<file path="config.mk">
export PLATFORM = asap7
export DESIGN_NAME = gpu_pixel_writer
export DESIGN_NICKNAME = d
export VERILOG_FILES = /design/src/rtl/gpu_pkg.sv /design/src/rtl/gpu_pixel_fifo.sv /design/src/rtl/gpu_pixel_writer.sv
export SDC_FILE = /design/constraint.sdc
export NUM_CORES = 1
export LEC_CHECK = 0
export BUFFER_PORTS_ARGS = -buffer_cell BUFx2_ASAP7_75t_R
export CAP_MARGIN = 5
export CORE_ASPECT_RATIO = 0.8
export CORE_MARGIN = 1
export CORE_UTILIZATION = 33
export CORNER = TC
export CTS_BUF_LIST = BUFx16f_ASAP7_75t_R
export DETAILED_ROUTE_END_ITERATION = 16
export GPL_ROUTABILITY_DRIVEN = 0
export PLACE_DENSITY_LB_ADDON = 0.12
export SYNTH_ARGS = -nofsm -noshare
export SYNTH_HDL_FRONTEND = slang
export SYNTH_HIERARCHICAL = 1
export SYNTH_MINIMUM_KEEP_SIZE = 0
export SYNTH_SLANG_ARGS = --single-unit
</file>
<file path="constraint.sdc">
# times in ps, capacitances in fF
create_clock -name clk -period 485 [get_ports clk]
set_clock_uncertainty 15 [all_clocks]
set_input_delay 72.75 -clock clk [delete_from_list [all_inputs] [get_ports clk]]
set_output_delay 72.75 -clock clk [all_outputs]
set_load 2 [all_outputs]
</file>
<file path="src/rtl/gpu_pkg.sv">
// Shared types and screen geometry for the pixel writer slice.
// Constants match the gpu_definitions.vh screen/width macros.
package gpu_pkg;

  localparam int GPU_SCREEN_W     = 640;
  localparam int GPU_SCREEN_H     = 480;
  localparam int GPU_X_BITS       = 10;
  localparam int GPU_Y_BITS       = 9;
  localparam int GPU_CHANNEL_BITS = 8;
  localparam int GPU_ADDR_BITS    = 19;
  localparam int GPU_FIFO_DEPTH   = 4;

  typedef struct packed {
    logic [GPU_X_BITS-1:0]       x;
    logic [GPU_Y_BITS-1:0]       y;
    logic [GPU_CHANNEL_BITS-1:0] r;
    logic [GPU_CHANNEL_BITS-1:0] g;
    logic [GPU_CHANNEL_BITS-1:0] b;
  } pixel_t;

  typedef struct packed {
    logic [GPU_ADDR_BITS-1:0]      addr;
    logic [3*GPU_CHANNEL_BITS-1:0] data;
  } fb_word_t;

  typedef enum logic {
    IDLE,
    WRITE
  } wr_state_t;

endpackage

</file>
<file path="src/rtl/gpu_pixel_fifo.sv">
// Small synchronous FIFO of frame-buffer words.
// Push and pop in the same cycle leave the count unchanged.
module gpu_pixel_fifo
  import gpu_pkg::*;
#(
  parameter int FIFO_DEPTH = GPU_FIFO_DEPTH
) (
  input  logic                        clk,
  input  logic                        rst,
  input  logic                        push,
  input  fb_word_t                    din,
  input  logic                        pop,
  output fb_word_t                    dout,
  output logic                        full,
  output logic                        empty,
  output logic [$clog2(FIFO_DEPTH):0] count
);

  localparam int AW = $clog2(FIFO_DEPTH);
  localparam int CW = AW + 1;

  fb_word_t      mem [FIFO_DEPTH];
  logic [AW-1:0] wr_ptr;
  logic [AW-1:0] rd_ptr;
  logic          do_push;
  logic          do_pop;

  assign do_push = push && !full;
  assign do_pop  = pop && !empty;
  assign full    = (count == CW'(FIFO_DEPTH));
  assign empty   = (count == '0);
  assign dout    = mem[rd_ptr];

  // Storage and pointer/count bookkeeping.
  always_ff @(posedge clk) begin
    if (rst) begin
      wr_ptr <= '0;
      rd_ptr <= '0;
      count  <= '0;
    end else begin
      if (do_push) begin
        mem[wr_ptr] <= din;
        wr_ptr      <= wr_ptr + AW'(1);
      end
      if (do_pop) rd_ptr <= rd_ptr + AW'(1);
      if (do_push && !do_pop) count <= count + CW'(1);
      else if (!do_push && do_pop) count <= count - CW'(1);
    end
  end

endmodule

</file>
<file path="src/rtl/gpu_pixel_writer.sv">
// Pixel writer: clip, address, queue and write rasterizer pixels.
// Optional macro GPU_PIXEL_DEDUP_EN drops repeats of the last (x,y).
module gpu_pixel_writer
  import gpu_pkg::*;
#(
  parameter int SCREEN_W     = GPU_SCREEN_W,
  parameter int SCREEN_H     = GPU_SCREEN_H,
  parameter int X_BITS       = GPU_X_BITS,
  parameter int Y_BITS       = GPU_Y_BITS,
  parameter int CHANNEL_BITS = GPU_CHANNEL_BITS,
  parameter int ADDR_BITS    = GPU_ADDR_BITS,
  parameter int FIFO_DEPTH   = GPU_FIFO_DEPTH
) (
  input  logic                      clk,
  input  logic                      rst,
  input  logic                      pix_valid,
  output logic                      pix_ready,
  input  logic [X_BITS-1:0]         pix_x,
  input  logic [Y_BITS-1:0]         pix_y,
  input  logic [CHANNEL_BITS-1:0]   pix_r,
  input  logic [CHANNEL_BITS-1:0]   pix_g,
  input  logic [CHANNEL_BITS-1:0]   pix_b,
  output logic                      mem_req,
  input  logic                      mem_ack,
  output logic [ADDR_BITS-1:0]      mem_addr,
  output logic [3*CHANNEL_BITS-1:0] mem_data,
  output logic                      busy,
  output logic                      drain_done,
  output logic [15:0]               clip_count
);

  localparam int CW = $clog2(FIFO_DEPTH) + 1;
  localparam int OW = CW + 1;

  pixel_t          pix;
  logic            accept;
  logic            clip;
  logic            dup;
  logic            keep;
  logic            s1_valid;
  fb_word_t        s1_word;
  fb_word_t        fifo_dout;
  logic            fifo_full;
  logic            fifo_empty;
  logic            fifo_pop;
  logic [CW-1:0]   fifo_count;
  logic [OW-1:0]   occ;
  wr_state_t       state;
  wr_state_t       state_n;
  logic            busy_q;
  logic [ADDR_BITS-1:0] addr;

  assign pix = '{x: pix_x, y: pix_y, r: pix_r, g: pix_g, b: pix_b};

  // Ready depends only on registered occupancy, never on mem_ack.
  assign occ       = OW'(fifo_count) + OW'(s1_valid);
  assign pix_ready = !rst && (occ < OW'(FIFO_DEPTH));
  assign accept    = pix_valid && pix_ready;

  assign clip = (pix.x >= X_BITS'(SCREEN_W)) ||
                (pix.y >= Y_BITS'(SCREEN_H));
  assign addr = ADDR_BITS'(pix.y) * ADDR_BITS'(SCREEN_W) +
                ADDR_BITS'(pix.x);

`ifdef GPU_PIXEL_DEDUP_EN
  logic              last_valid;
  logic [X_BITS-1:0] last_x;
  logic [Y_BITS-1:0] last_y;

  assign dup = last_valid && (pix.x == last_x) && (pix.y == last_y);

  // Remember the last in-range point; forget it once the queue drains.
  always_ff @(posedge clk) begin
    if (rst) begin
      last_valid <= 1'b0;
      last_x     <= '0;
      last_y     <= '0;
    end else if (accept && !clip) begin
      last_valid <= 1'b1;
      last_x     <= pix.x;
      last_y     <= pix.y;
    end else if (drain_done) begin
      last_valid <= 1'b0;
    end
  end
`else
  assign dup = 1'b0;
`endif

  assign keep = accept && !clip && !dup;

  // Stage 1: capture address and packed colour of kept pixels.
  always_ff @(posedge clk) begin
    if (rst) begin
      s1_valid <= 1'b0;
      s1_word  <= '0;
    end else begin
      s1_valid <= keep;
      if (keep) s1_word <= '{addr: addr, data: {pix.r, pix.g, pix.b}};
    end
  end

  // Saturating count of off-screen pixels.
  always_ff @(posedge clk) begin
    if (rst) clip_count <= '0;
    else if (accept && clip && clip_count != 16'hFFFF)
      clip_count <= clip_count + 16'd1;
  end

  gpu_pixel_fifo #(
    .FIFO_DEPTH(FIFO_DEPTH)
  ) u_fifo (
    .clk  (clk),
    .rst  (rst),
    .push (s1_valid && !fifo_full),
    .din  (s1_word),
    .pop  (fifo_pop),
    .dout (fifo_dout),
    .full (fifo_full),
    .empty(fifo_empty),
    .count(fifo_count)
  );

  // Write FSM next state and FIFO pop decision.
  always_comb begin
    state_n  = state;
    fifo_pop = 1'b0;
    unique case (state)
      IDLE: begin
        if (!fifo_empty) begin
          fifo_pop = 1'b1;
          state_n  = WRITE;
        end
      end
      WRITE: begin
        if (mem_ack) begin
          if (!fifo_empty) fifo_pop = 1'b1;
          else state_n = IDLE;
        end
      end
      default: state_n = IDLE;
    endcase
  end

  // FSM state plus the held write address/data.
  always_ff @(posedge clk) begin
    if (rst) begin
      state    <= IDLE;
      mem_addr <= '0;
      mem_data <= '0;
      busy_q   <= 1'b0;
    end else begin
      state  <= state_n;
      busy_q <= busy;
      if (fifo_pop) begin
        mem_addr <= fifo_dout.addr;
        mem_data <= fifo_dout.data;
      end
    end
  end

  assign mem_req    = (state == WRITE);
  assign busy       = s1_valid || !fifo_empty || (state == WRITE);
  assign drain_done = busy_q && !busy;

endmodule
</file>
==> impl_metrics.ini, run 1 <==
[clock_tree]
worstSkewPairLatency_ps = 70
cts.sinks = 286
hold_buffers = 0
cts_tree = built
postCtsSetupBuffers = 0
htreeDepth = 1
clockBufferDepth = 3
cts.clk_slew.worst_paths_ps = 17
cts.repair.resized = 0
cts_buffers = 17
root_buffer = BUFx16f

[critical_path]
crit_path_top_delay_cell = FAx1
worstPathRequired_ps = 525
start_kind = input pin
endpoint_kind = register
path_max_fanout = 4
path_cells = BUFx2, XNOR2x2, NOR2x1, FAx1, INVx1, OA211x2, AO22x2, OR5x1, OA21x2, AND4x1, OR3x1, INVx1, FAx1, NAND2x1, OA211x2
cp_top_family = simple AND/OR/NAND/NOR gates
arrival_ps = 476
critPathKind = in -> reg
worst_path_largest_cell_delay_ps = 49
cp_num_buf_inv = 3

[layout]
layoutNonFillerInstCount = 1850
fillers = 2930
drive_above_1_share = 0.3157
final_common_cell = DFFHQNx1
mostFrequentLayoutCells = DFFHQNx1, INVx1, AO21x1
nets = 1690
antenna_cells = 0
area_delta_synth_final_pct = 6.325
finish.instance_area_um2 = 213.2

[worst_hold_path]
holdCritPathClass = in -> reg

[routing]
avgRoutedWirePerCell_um = 2.621
dr.pass1.iters = 4
wl_m3_um = 2260
antenna_left = 0
via_per_inst = 7.565
drc = 0
wl_m2_um = 2209
wirelength_um = 4848
dr_wl_m4_um = 270
drt-initial-drc-count = 299
dr_total_vias = 14000

[sta]
fin_crit_ps = 435.4
fin_crit_sh = 0.8977
rsz0062_at_grt = false
relSlewSlack = 0.2527
slew_violations = 0
timing.fmax_mhz = 2297
setup_viol = 0
finalHoldViolCount = 0
worst_pin_slew_ps = 239.1

[global_route]
grt-ovfl-total = 0
track_usage = 0.07997
grt_pass1_wl_um = 7257
grt_max_degree = 109
grt_pass1_vias = 12620

[power]
power.share.clock = 0.308
power_switching_w = 0.0004195
p_total_w = 0.001613
cellLeakagePower_nw = 203.8
irDropWorstVdd_mv = 4.384
p_comb_frac = 0.171
power_frac_seq = 0.521
p_sw_frac = 0.2601
power.density_mw_per_mm2 = 7565
p_int_w = 0.001193

[yosys]
ys_async_sr_fraction = 0
syn-cell-area_um2 = 200.5
avgSynthCellArea_um2 = 0.1248
ys_warn_count = 33
syn_nets = 1658
ys.flop_type = DFFHQNx1
ys_seq_area_frac = 0.4158
ys_ff_latch = 286
synthCells = 1607
synth_cell_types = 39

[floorplan]
rows = 81
die-area_um2 = 710.9
fp.dieH_um = 24.05
core-area_um2 = 601.1
start_util = 0.3336
ios = 110
die_w_um = 29.56

[status]
status = finished clean

[placed_design]
dp_hpwl_um = 2774
place_inst = 1823
io_buffers = 109
placed_cell_area_um2 = 207.2

[run]
maxCapViolCount = 0
-- sequential cells by signal, indices dropped and copies added, names as in the netlist, 2 cells and up, named ones only --
name	flops
clip_count	16
mem_data	24
s1_word	43
mem_addr	19
u_fifo/wr_ptr	2
u_fifo/mem	172
u_fifo/rd_ptr	2
u_fifo/count	3
-- worst paths after layout --
| path | from | slack [ps] | to | cells past startpoint |
|---|---|---|---|---|
| worst max-delay path | pix_y[3] | 50 | s1_word[41]$_SDFFE_PP0P_ | 15 |
| worst max register to register | u_fifo/count[1]$_SDFFE_PP0P_ | 81 | s1_word[24]$_SDFFE_PP0P_ | 7 |
| worst min-delay path | pix_x[3] | 16 | s1_word[27]$_SDFFE_PP0P_ | 2 |
| worst min register to register | u_fifo/mem[0][16]$_DFFE_PP_ | 38 | u_fifo/mem[0][16]$_DFFE_PP_ | 1 |
-- worst register-to-register path, stage by stage (launching register included) --
cell and delay (ps):
DFFHQNx1 79, INVx1 27, NAND2x1 15, OA211x2 35
BUFx3 50, NAND2x1 39, BUFx3 62, OA211x2 66
-- synth_stat cells, drive strengths merged (2+ instances only) --
cell	instances	area [µm²]
AO32	2	0.2333
OR5	7	0.8311
OR3	61	5.365
DFFHQN	286	83.40
AND2	14	1.283
AO22	2	0.2624
MAJ	2	0.2624
AOI21	47	5.482
INV	256	11.26
XOR2	10	1.604
NOR2	57	5.045
OR2	7	0.6707
NAND2	65	5.803
AND3	22	1.954
AO21	303	28.24
XNOR2	19	3.047
AND4	136	13.88
OA21	11	1.123
OR4	3	0.3208
OA211	135	15.75
OAI21	9	1.050
FA	4	0.8165
BUF	145	12.15
-- through the flow --
| stage | hold slack, ps | setup TNS (ps) | setup WS (ps) | util |
|---|---|---|---|---|
| 5_1_grt | 10.99 | 0 | 34.23 | 0.3547 |
| 2_1_floorplan | 36.61 | -18.86 | -18.86 | - |
| 3_3_place_gp | 37.95 | -28.15 | -26.81 | 0.3448 |
| 4_1_cts | 10.28 | 0 | 51.32 | 0.3547 |
| 6_report | 16.32 | 0 | 49.61 | 0.3547 |
| 3_5_place_dp | 38.31 | -32.59 | -29.44 | 0.3448 |
-- power groups by stage --
stage	Clock [W]	Sequential, W	Combinational, W
2_1_floorplan	0	0.000861	0.000235
3_3_place_gp	0	0.000864	0.000275
3_5_place_dp	0	0.000865	0.000276
4_1_cts	0.000503	0.000842	0.000277
5_1_grt	0.000525	0.000842	0.000292
6_report	0.000498	0.000840	0.000275
-- metal layers --
metal,vias up,global-route usage,share of wire
M3,597,0.1574,0.47
M2,7779,0.2062,0.46
M5,0,0.01202,0.022
M6,0,0,0
M7,-,0,0
M1,5522,-,-
M4,98,0.01406,0.056
-- logic make-up (layout without fill, tap and decap cells) --
logic type                 after synthesis  in the layout  synth area share
AOI/OAI and AO/OA                      511            511            0.2620
xor gates and xnor gates                29             29           0.02319
adders and majority gates                6              6          0.005380
buffers and inverters                  401            441            0.1167
DFF                                    286            286            0.4158
and+or+nand+nor                        374            374            0.1769
-- layout make-up --
| class | count | area (µm²) | area share |
|---|---|---|---|
| clock buffers | 17 | 5.453 | 0.02557 |
| clock inverters | 10 | 0.5395 | 0.002530 |
| inverters | 256 | 11.33 | 0.05313 |
| multi-input cells | 920 | 93.82 | 0.4400 |
| flip-flops and latches | 286 | 83.47 | 0.3915 |
| well taps | 203 | 5.919 | 0.02776 |
| repair buffers | 158 | 12.70 | 0.05956 |
Power figures use the tool's default switching activity.
==> run 2: changes to the inputs <==
--- a/config.mk
+++ b/config.mk
@@ -15,6 +15,7 @@
 export DETAILED_ROUTE_END_ITERATION = 16
 export GPL_ROUTABILITY_DRIVEN = 0
 export PLACE_DENSITY_LB_ADDON = 0.12
+export RECOVER_POWER = 50
 export SYNTH_ARGS = -nofsm -noshare
 export SYNTH_HDL_FRONTEND = slang
 export SYNTH_HIERARCHICAL = 1
==> run 2 against run 1 <==
Die area is the same. Clock-buffer cell count stayed put. Setup slack got worse by 0.81 ps. Largest power group unchanged. Total power is essentially flat. Design area is 0.14% lower. Via count is 0.52% lower. Fmax shrank 0.19%. Critical path type unchanged. The run now ends with max-slew violations unresolved. Combinational power about the same. Highest routed layer unchanged. Cell count unchanged.
==> impl_metrics.ini, run 2 (synthesized netlist as in run 1, its figures left out) <==
[clock_tree]
hold_buffers = 0
cts.sinks = 286
cts.clk_slew.worst_paths_ps = 17
clockBufferDepth = 3
cts.repair.resized = 0
postCtsSetupBuffers = 0
cts_tree = built
cts_buffers = 17
htreeDepth = 1
worstSkewPairLatency_ps = 70
root_buffer = BUFx16f

[floorplan]
die_w_um = 29.56
die-area_um2 = 710.9
ios = 110
fp.dieH_um = 24.05
rows = 81
start_util = 0.3336
core-area_um2 = 601.1

[sta]
finalHoldViolCount = 0
slew_violations = 88
setup_viol = 0
timing.fmax_mhz = 2293
setup_ws_ps = 48.80
fin_crit_sh = 0.8994
rsz0062_at_grt = false
fin_crit_ps = 436.2
relSlewSlack = -0.08823
worst_pin_slew_ps = 348.2

[global_route]
grt-ovfl-total = 0
grt_pass1_vias = 12620
grt_pass1_wl_um = 7257
grt_max_degree = 109
track_usage = 0.07997

[power]
p_total_w = 0.001613
power.density_mw_per_mm2 = 7575
irDropWorstVdd_mv = 4.388
cellLeakagePower_nw = 203.0

[critical_path]
endpoint_kind = register
crit_path_top_delay_cell = FAx1
path_cells = BUFx2, XNOR2x2, NOR2x1, FAx1, INVx1, OA211x2, AO22x2, OR5x1, OA21x2, AND4x1, OR3x1, INVx1, FAx1, NAND2x1, OA211x2
start_kind = input pin
arrival_ps = 476
cp_top_family = simple AND/OR/NAND/NOR gates
cp_num_buf_inv = 3
worst_path_largest_cell_delay_ps = 49
path_max_fanout = 4
critPathKind = in -> reg
worstPathRequired_ps = 525

[layout]
largest_reg_flops = 172
regMostFlops = u_fifo/mem
largest_registers = u_fifo/mem: 172 flops, s1_word: 43 flops, mem_data: 24 flops
drive_above_1_share = 0.3139
finish.instance_area_um2 = 212.9
mostFrequentLayoutCells = DFFHQNx1, INVx1, AO21x1
area_delta_synth_final_pct = 6.180
antenna_cells = 0
nets = 1690
final_common_cell = DFFHQNx1

[status]
violations = max-slew violations
status = complete, but fails checks

[routing]
dr_total_vias = 13920
drc = 0
dr.pass1.iters = 3
drt-initial-drc-count = 321
wirelength_um = 4847
avgRoutedWirePerCell_um = 2.620
via_per_inst = 7.526
antenna_left = 0

[placed_design]
dpl_worst_slack_ps = -29.44
io_buffers = 109
placed_cell_area_um2 = 207.2
dp_hpwl_um = 2774

[run]
maxCapViolCount = 0

[worst_hold_path]
holdCritPathClass = in -> reg
==> run 2: cell types whose count changed in the layout (fill, tap and decap cells not counted) <==
cell     delta
BUFx6f      -1
BUFx3       -6
NOR2x2      -1
INVx1       +1
NOR2x1      +1
NAND2x2     -1
BUFx2       +7
NAND2x1     +1
INVx2       -1
==> run 2: through the flow <==
step	hold WS [ps]	std cells	utilization	TNS, ps
2_1_floorplan	36.61	1607	-	-18.86
3_3_place_gp	37.95	1823	0.3448	-28.15
3_5_place_dp	38.31	1823	0.3448	-32.59
4_1_cts	10.28	1850	0.3547	0
5_1_grt	10.99	1850	0.3542	0
6_report	16.14	1850	0.3542	0
==> run 2: metal layers <==
layer / vias to the layer above / track usage / wire length [µm]
M1: 5522 / - / -
M3: 573 / 0.1574 / 2263
M5: 0 / 0.01202 / 107
M2: 7726 / 0.2062 / 2204
M4: 102 / 0.01406 / 271
M6: 0 / 0 / 0
M7: - / 0 / 0
==> run 2: worst register-to-register path, stage by stage, from the launching register on <==
cell and delay (ps):
DFFHQNx1 79, INVx1 27, NAND2x1 15, OA211x2 35
BUFx2 70, NAND2x1 45, BUFx3 63, OA211x2 66
==> run 2: worst paths after layout <==
path	from	to	slack, ps	cells past startpoint
worst max-delay path	pix_y[3]	s1_word[41]$_SDFFE_PP0P_	49	15
worst min-delay path	pix_x[3]	s1_word[27]$_SDFFE_PP0P_	16	2
worst max register to register	u_fifo/count[1]$_SDFFE_PP0P_	s1_word[24]$_SDFFE_PP0P_	54	7
worst min register to register	u_fifo/mem[0][16]$_DFFE_PP_	u_fifo/mem[0][16]$_DFFE_PP_	38	1
==> run 2: power by group <==
group	switching [W]	internal [W]	leakage [nW]
registers	0.0000380	0.000802	63.7
clock network	0.000251	0.000247	9.13
logic	0.000131	0.000144	130
==> run 2: cell type report <==
| type | count | area, µm² |
|---|---|---|
| Clock inverter | 10 | 0.5395 |
| Inverter | 256 | 11.31 |
| Sequential cell | 286 | 83.47 |
| Timing Repair Buffer | 158 | 12.54 |
| Fill cell | 2936 | 388.2 |
| Tap cell | 203 | 5.919 |
| Multi-Input combinational cell | 920 | 93.71 |
| Clock buffer | 17 | 5.453 |
==> run 3: changes to the inputs <==
--- a/config.mk
+++ b/config.mk
@@ -5,7 +5,7 @@
 export SDC_FILE = /design/constraint.sdc
 export NUM_CORES = 1
 export LEC_CHECK = 0
-export BUFFER_PORTS_ARGS = -buffer_cell BUFx2_ASAP7_75t_R
+export BUFFER_PORTS_ARGS = -buffer_cell BUFx4_ASAP7_75t_R
 export CAP_MARGIN = 5
 export CORE_ASPECT_RATIO = 0.8
 export CORE_MARGIN = 1
==> run 3 against run 2 <==
The run still ends with max-slew violations unresolved. Setup slack worse by 6.0 ps. Non-clock buffer count decreased by 7. Critical path depth down 9. First-iteration DRC count shrank 17%. Register-to-register slack worse by 11 ps. Routed wire length decreased by 0.23%. Die area stayed put. Sequential share of layout area is 0.54 points lower. Sequential cell count unchanged. Global-route usage fell by 0.084 points. Clock-buffer cell count unchanged. Cell count decreased by 0.32%. Critical path type is now reg -> reg.
==> impl_metrics.ini, run 3 (synthesized netlist as in run 1, its figures left out) <==
[run]
maxCapViolCount = 0

[layout]
layoutNonFillerInstCount = 1844
seqCellArea_um2 = 83.44
area_delta_synth_final_pct = 7.612
antenna_cells = 0
multi_input_area_um2 = 93.71
largest_registers = u_fifo/mem: 172 flops, s1_word: 43 flops, mem_data: 24 flops
final_common_cell = DFFHQNx1
nets = 1683
largest_reg_flops = 172
mostFrequentLayoutCells = DFFHQNx1, INVx1, AO21x1
regMostFlops = u_fifo/mem
drive_above_1_share = 0.3108
fillers = 2942
utilization = 0.3590

[global_route]
grtUsagem4 = 0.01498
grt_pass1_wl_um = 7178
grtUsagem3 = 0.1558
grtUsagem2 = 0.2031
grt_pass1_vias = 12620
grt_max_degree = 88
track_usage = 0.07913
grt-ovfl-total = 0
top_usage_layer = M2

[critical_path]
arrival_ps = 492
cpMostUsedCell = OA211x2
rrSetupSlack_ps = 43
endpoint_kind = register
critPathKind = reg -> reg
worstPathRequired_ps = 535
start_kind = register
worst_path_largest_cell_delay_ps = 141
path_cells = BUFx3, NAND2x1, OA211x2, AO21x1, OR3x1, OA211x2
timing.rr.end = mem_data[17]$_SDFFE_PP0P_
path_max_fanout = 56
r2r_cells = 6
crit_path_top_delay_cell = DFFHQNx1

[floorplan]
start_util = 0.3336
die_w_um = 29.56
core-area_um2 = 601.1
die-area_um2 = 710.9
ios = 110
rows = 81
fp.dieH_um = 24.05

[clock_tree]
cts_buffers = 17
cts.sinks = 286
cts.repair.resized = 0
cts.clk_slew.worst_paths_ps = 17
postCtsSetupBuffers = 0
worstSkewPairLatency_ps = 73
clockBufferDepth = 3
htreeDepth = 1
hold_buffers = 0
cts_tree = built
root_buffer = BUFx16f

[routing]
via_per_inst = 7.604
drt-initial-drc-count = 266
avgRoutedWirePerCell_um = 2.623
dr_total_vias = 14020
wl_m3_um = 2233
wirelength_um = 4836
wl_m2_um = 2219
dr_wl_m4_um = 278
drc = 0
dr.pass1.iters = 4
antenna_left = 0

[sta]
worst_pin_slew_ps = 366.6
finalHoldViolCount = 0
slew_violations = 88
relSlewSlack = -0.1456
setup_viol = 0
rsz0062_at_grt = false
tns_ps = 0
fin_crit_sh = 0.9118
setup_ws_ps = 42.79
timing.fmax_mhz = 2261
fin_crit_ps = 442.2

[worst_hold_path]
hold_end = u_fifo/count[1]$_SDFFE_PP0P_
hold_depth = 2
hold_start = rst
holdCritPathClass = in -> reg

[status]
status = complete, but fails checks
violations = max-slew violations

[placed_design]
io_buffers = 109
dp_hpwl_um = 2705
dpl_worst_slack_ps = -34.06
place_inst = 1816

[power]
irDropWorstVdd_mv = 4.566
power.density_mw_per_mm2 = 7556
cellLeakagePower_nw = 210.4
run 3: cell count changes in the layout (fill, tap and decap cells not counted), sizes merged:
cell and delta:
BUF -7, INV +1
run 3: worst max-delay path by stage:
stage | to | slack [ps] | cells after the start
after floorplan | s1_word[41]$_SDFFE_PP0P_ | -19 | 15
after global placement | s1_word[41]$_SDFFE_PP0P_ | -31 | 15
after detailed placement | s1_word[41]$_SDFFE_PP0P_ | -34 | 15
after CTS | s1_word[41]$_SDFFE_PP0P_ | 47 | 15
after global routing | s1_word[24]$_SDFFE_PP0P_ | 24 | 7
final | mem_data[17]$_SDFFE_PP0P_ | 43 | 6
run 3: layout make-up:
class                   instances  area share
flip-flops and latches        286      0.3866
well taps                     203     0.02743
clock inverters                11    0.003445
multi-input cells             920      0.4342
clock buffers                  17     0.02527
inverters                     256     0.05243
repair buffers                151     0.07060
run 3: worst max-delay path, delay by kind of cell (launching register included):
kind	cells	cell delay, ps
AO/OA/AOI/OAI	3	103
AND/OR/NAND/NOR	2	45
buffers and inverters	1	100
flip-flops	1	141
run 3: report_power, final:
part	switching (W)	internal [W]
clock network	0.000259	0.000250
registers	0.0000375	0.000802
logic	0.000130	0.000151
run 3: through the flow:
| stage | power (W) | area [µm²] | hold slack, ps |
|---|---|---|---|
| after global routing | 0.001674 | 215.8 | 17.09 |
| after detailed placement | 0.001147 | 210.0 | 38.45 |
| final | 0.001631 | 215.8 | 17.63 |
| after global placement | 0.001146 | 210.0 | 38.06 |
| after CTS | 0.001640 | 216.2 | 12.74 |
| after floorplan | 0.001096 | 200.8 | 36.61 |
run 3: layer usage:
| metal | share of wire | vias up |
|---|---|---|
| M7 | 0 | - |
| M2 | 0.46 | 7827 |
| M6 | 0 | 0 |
| M4 | 0.057 | 103 |
| M5 | 0.022 | 0 |
| M3 | 0.46 | 583 |
| M1 | - | 5509 |
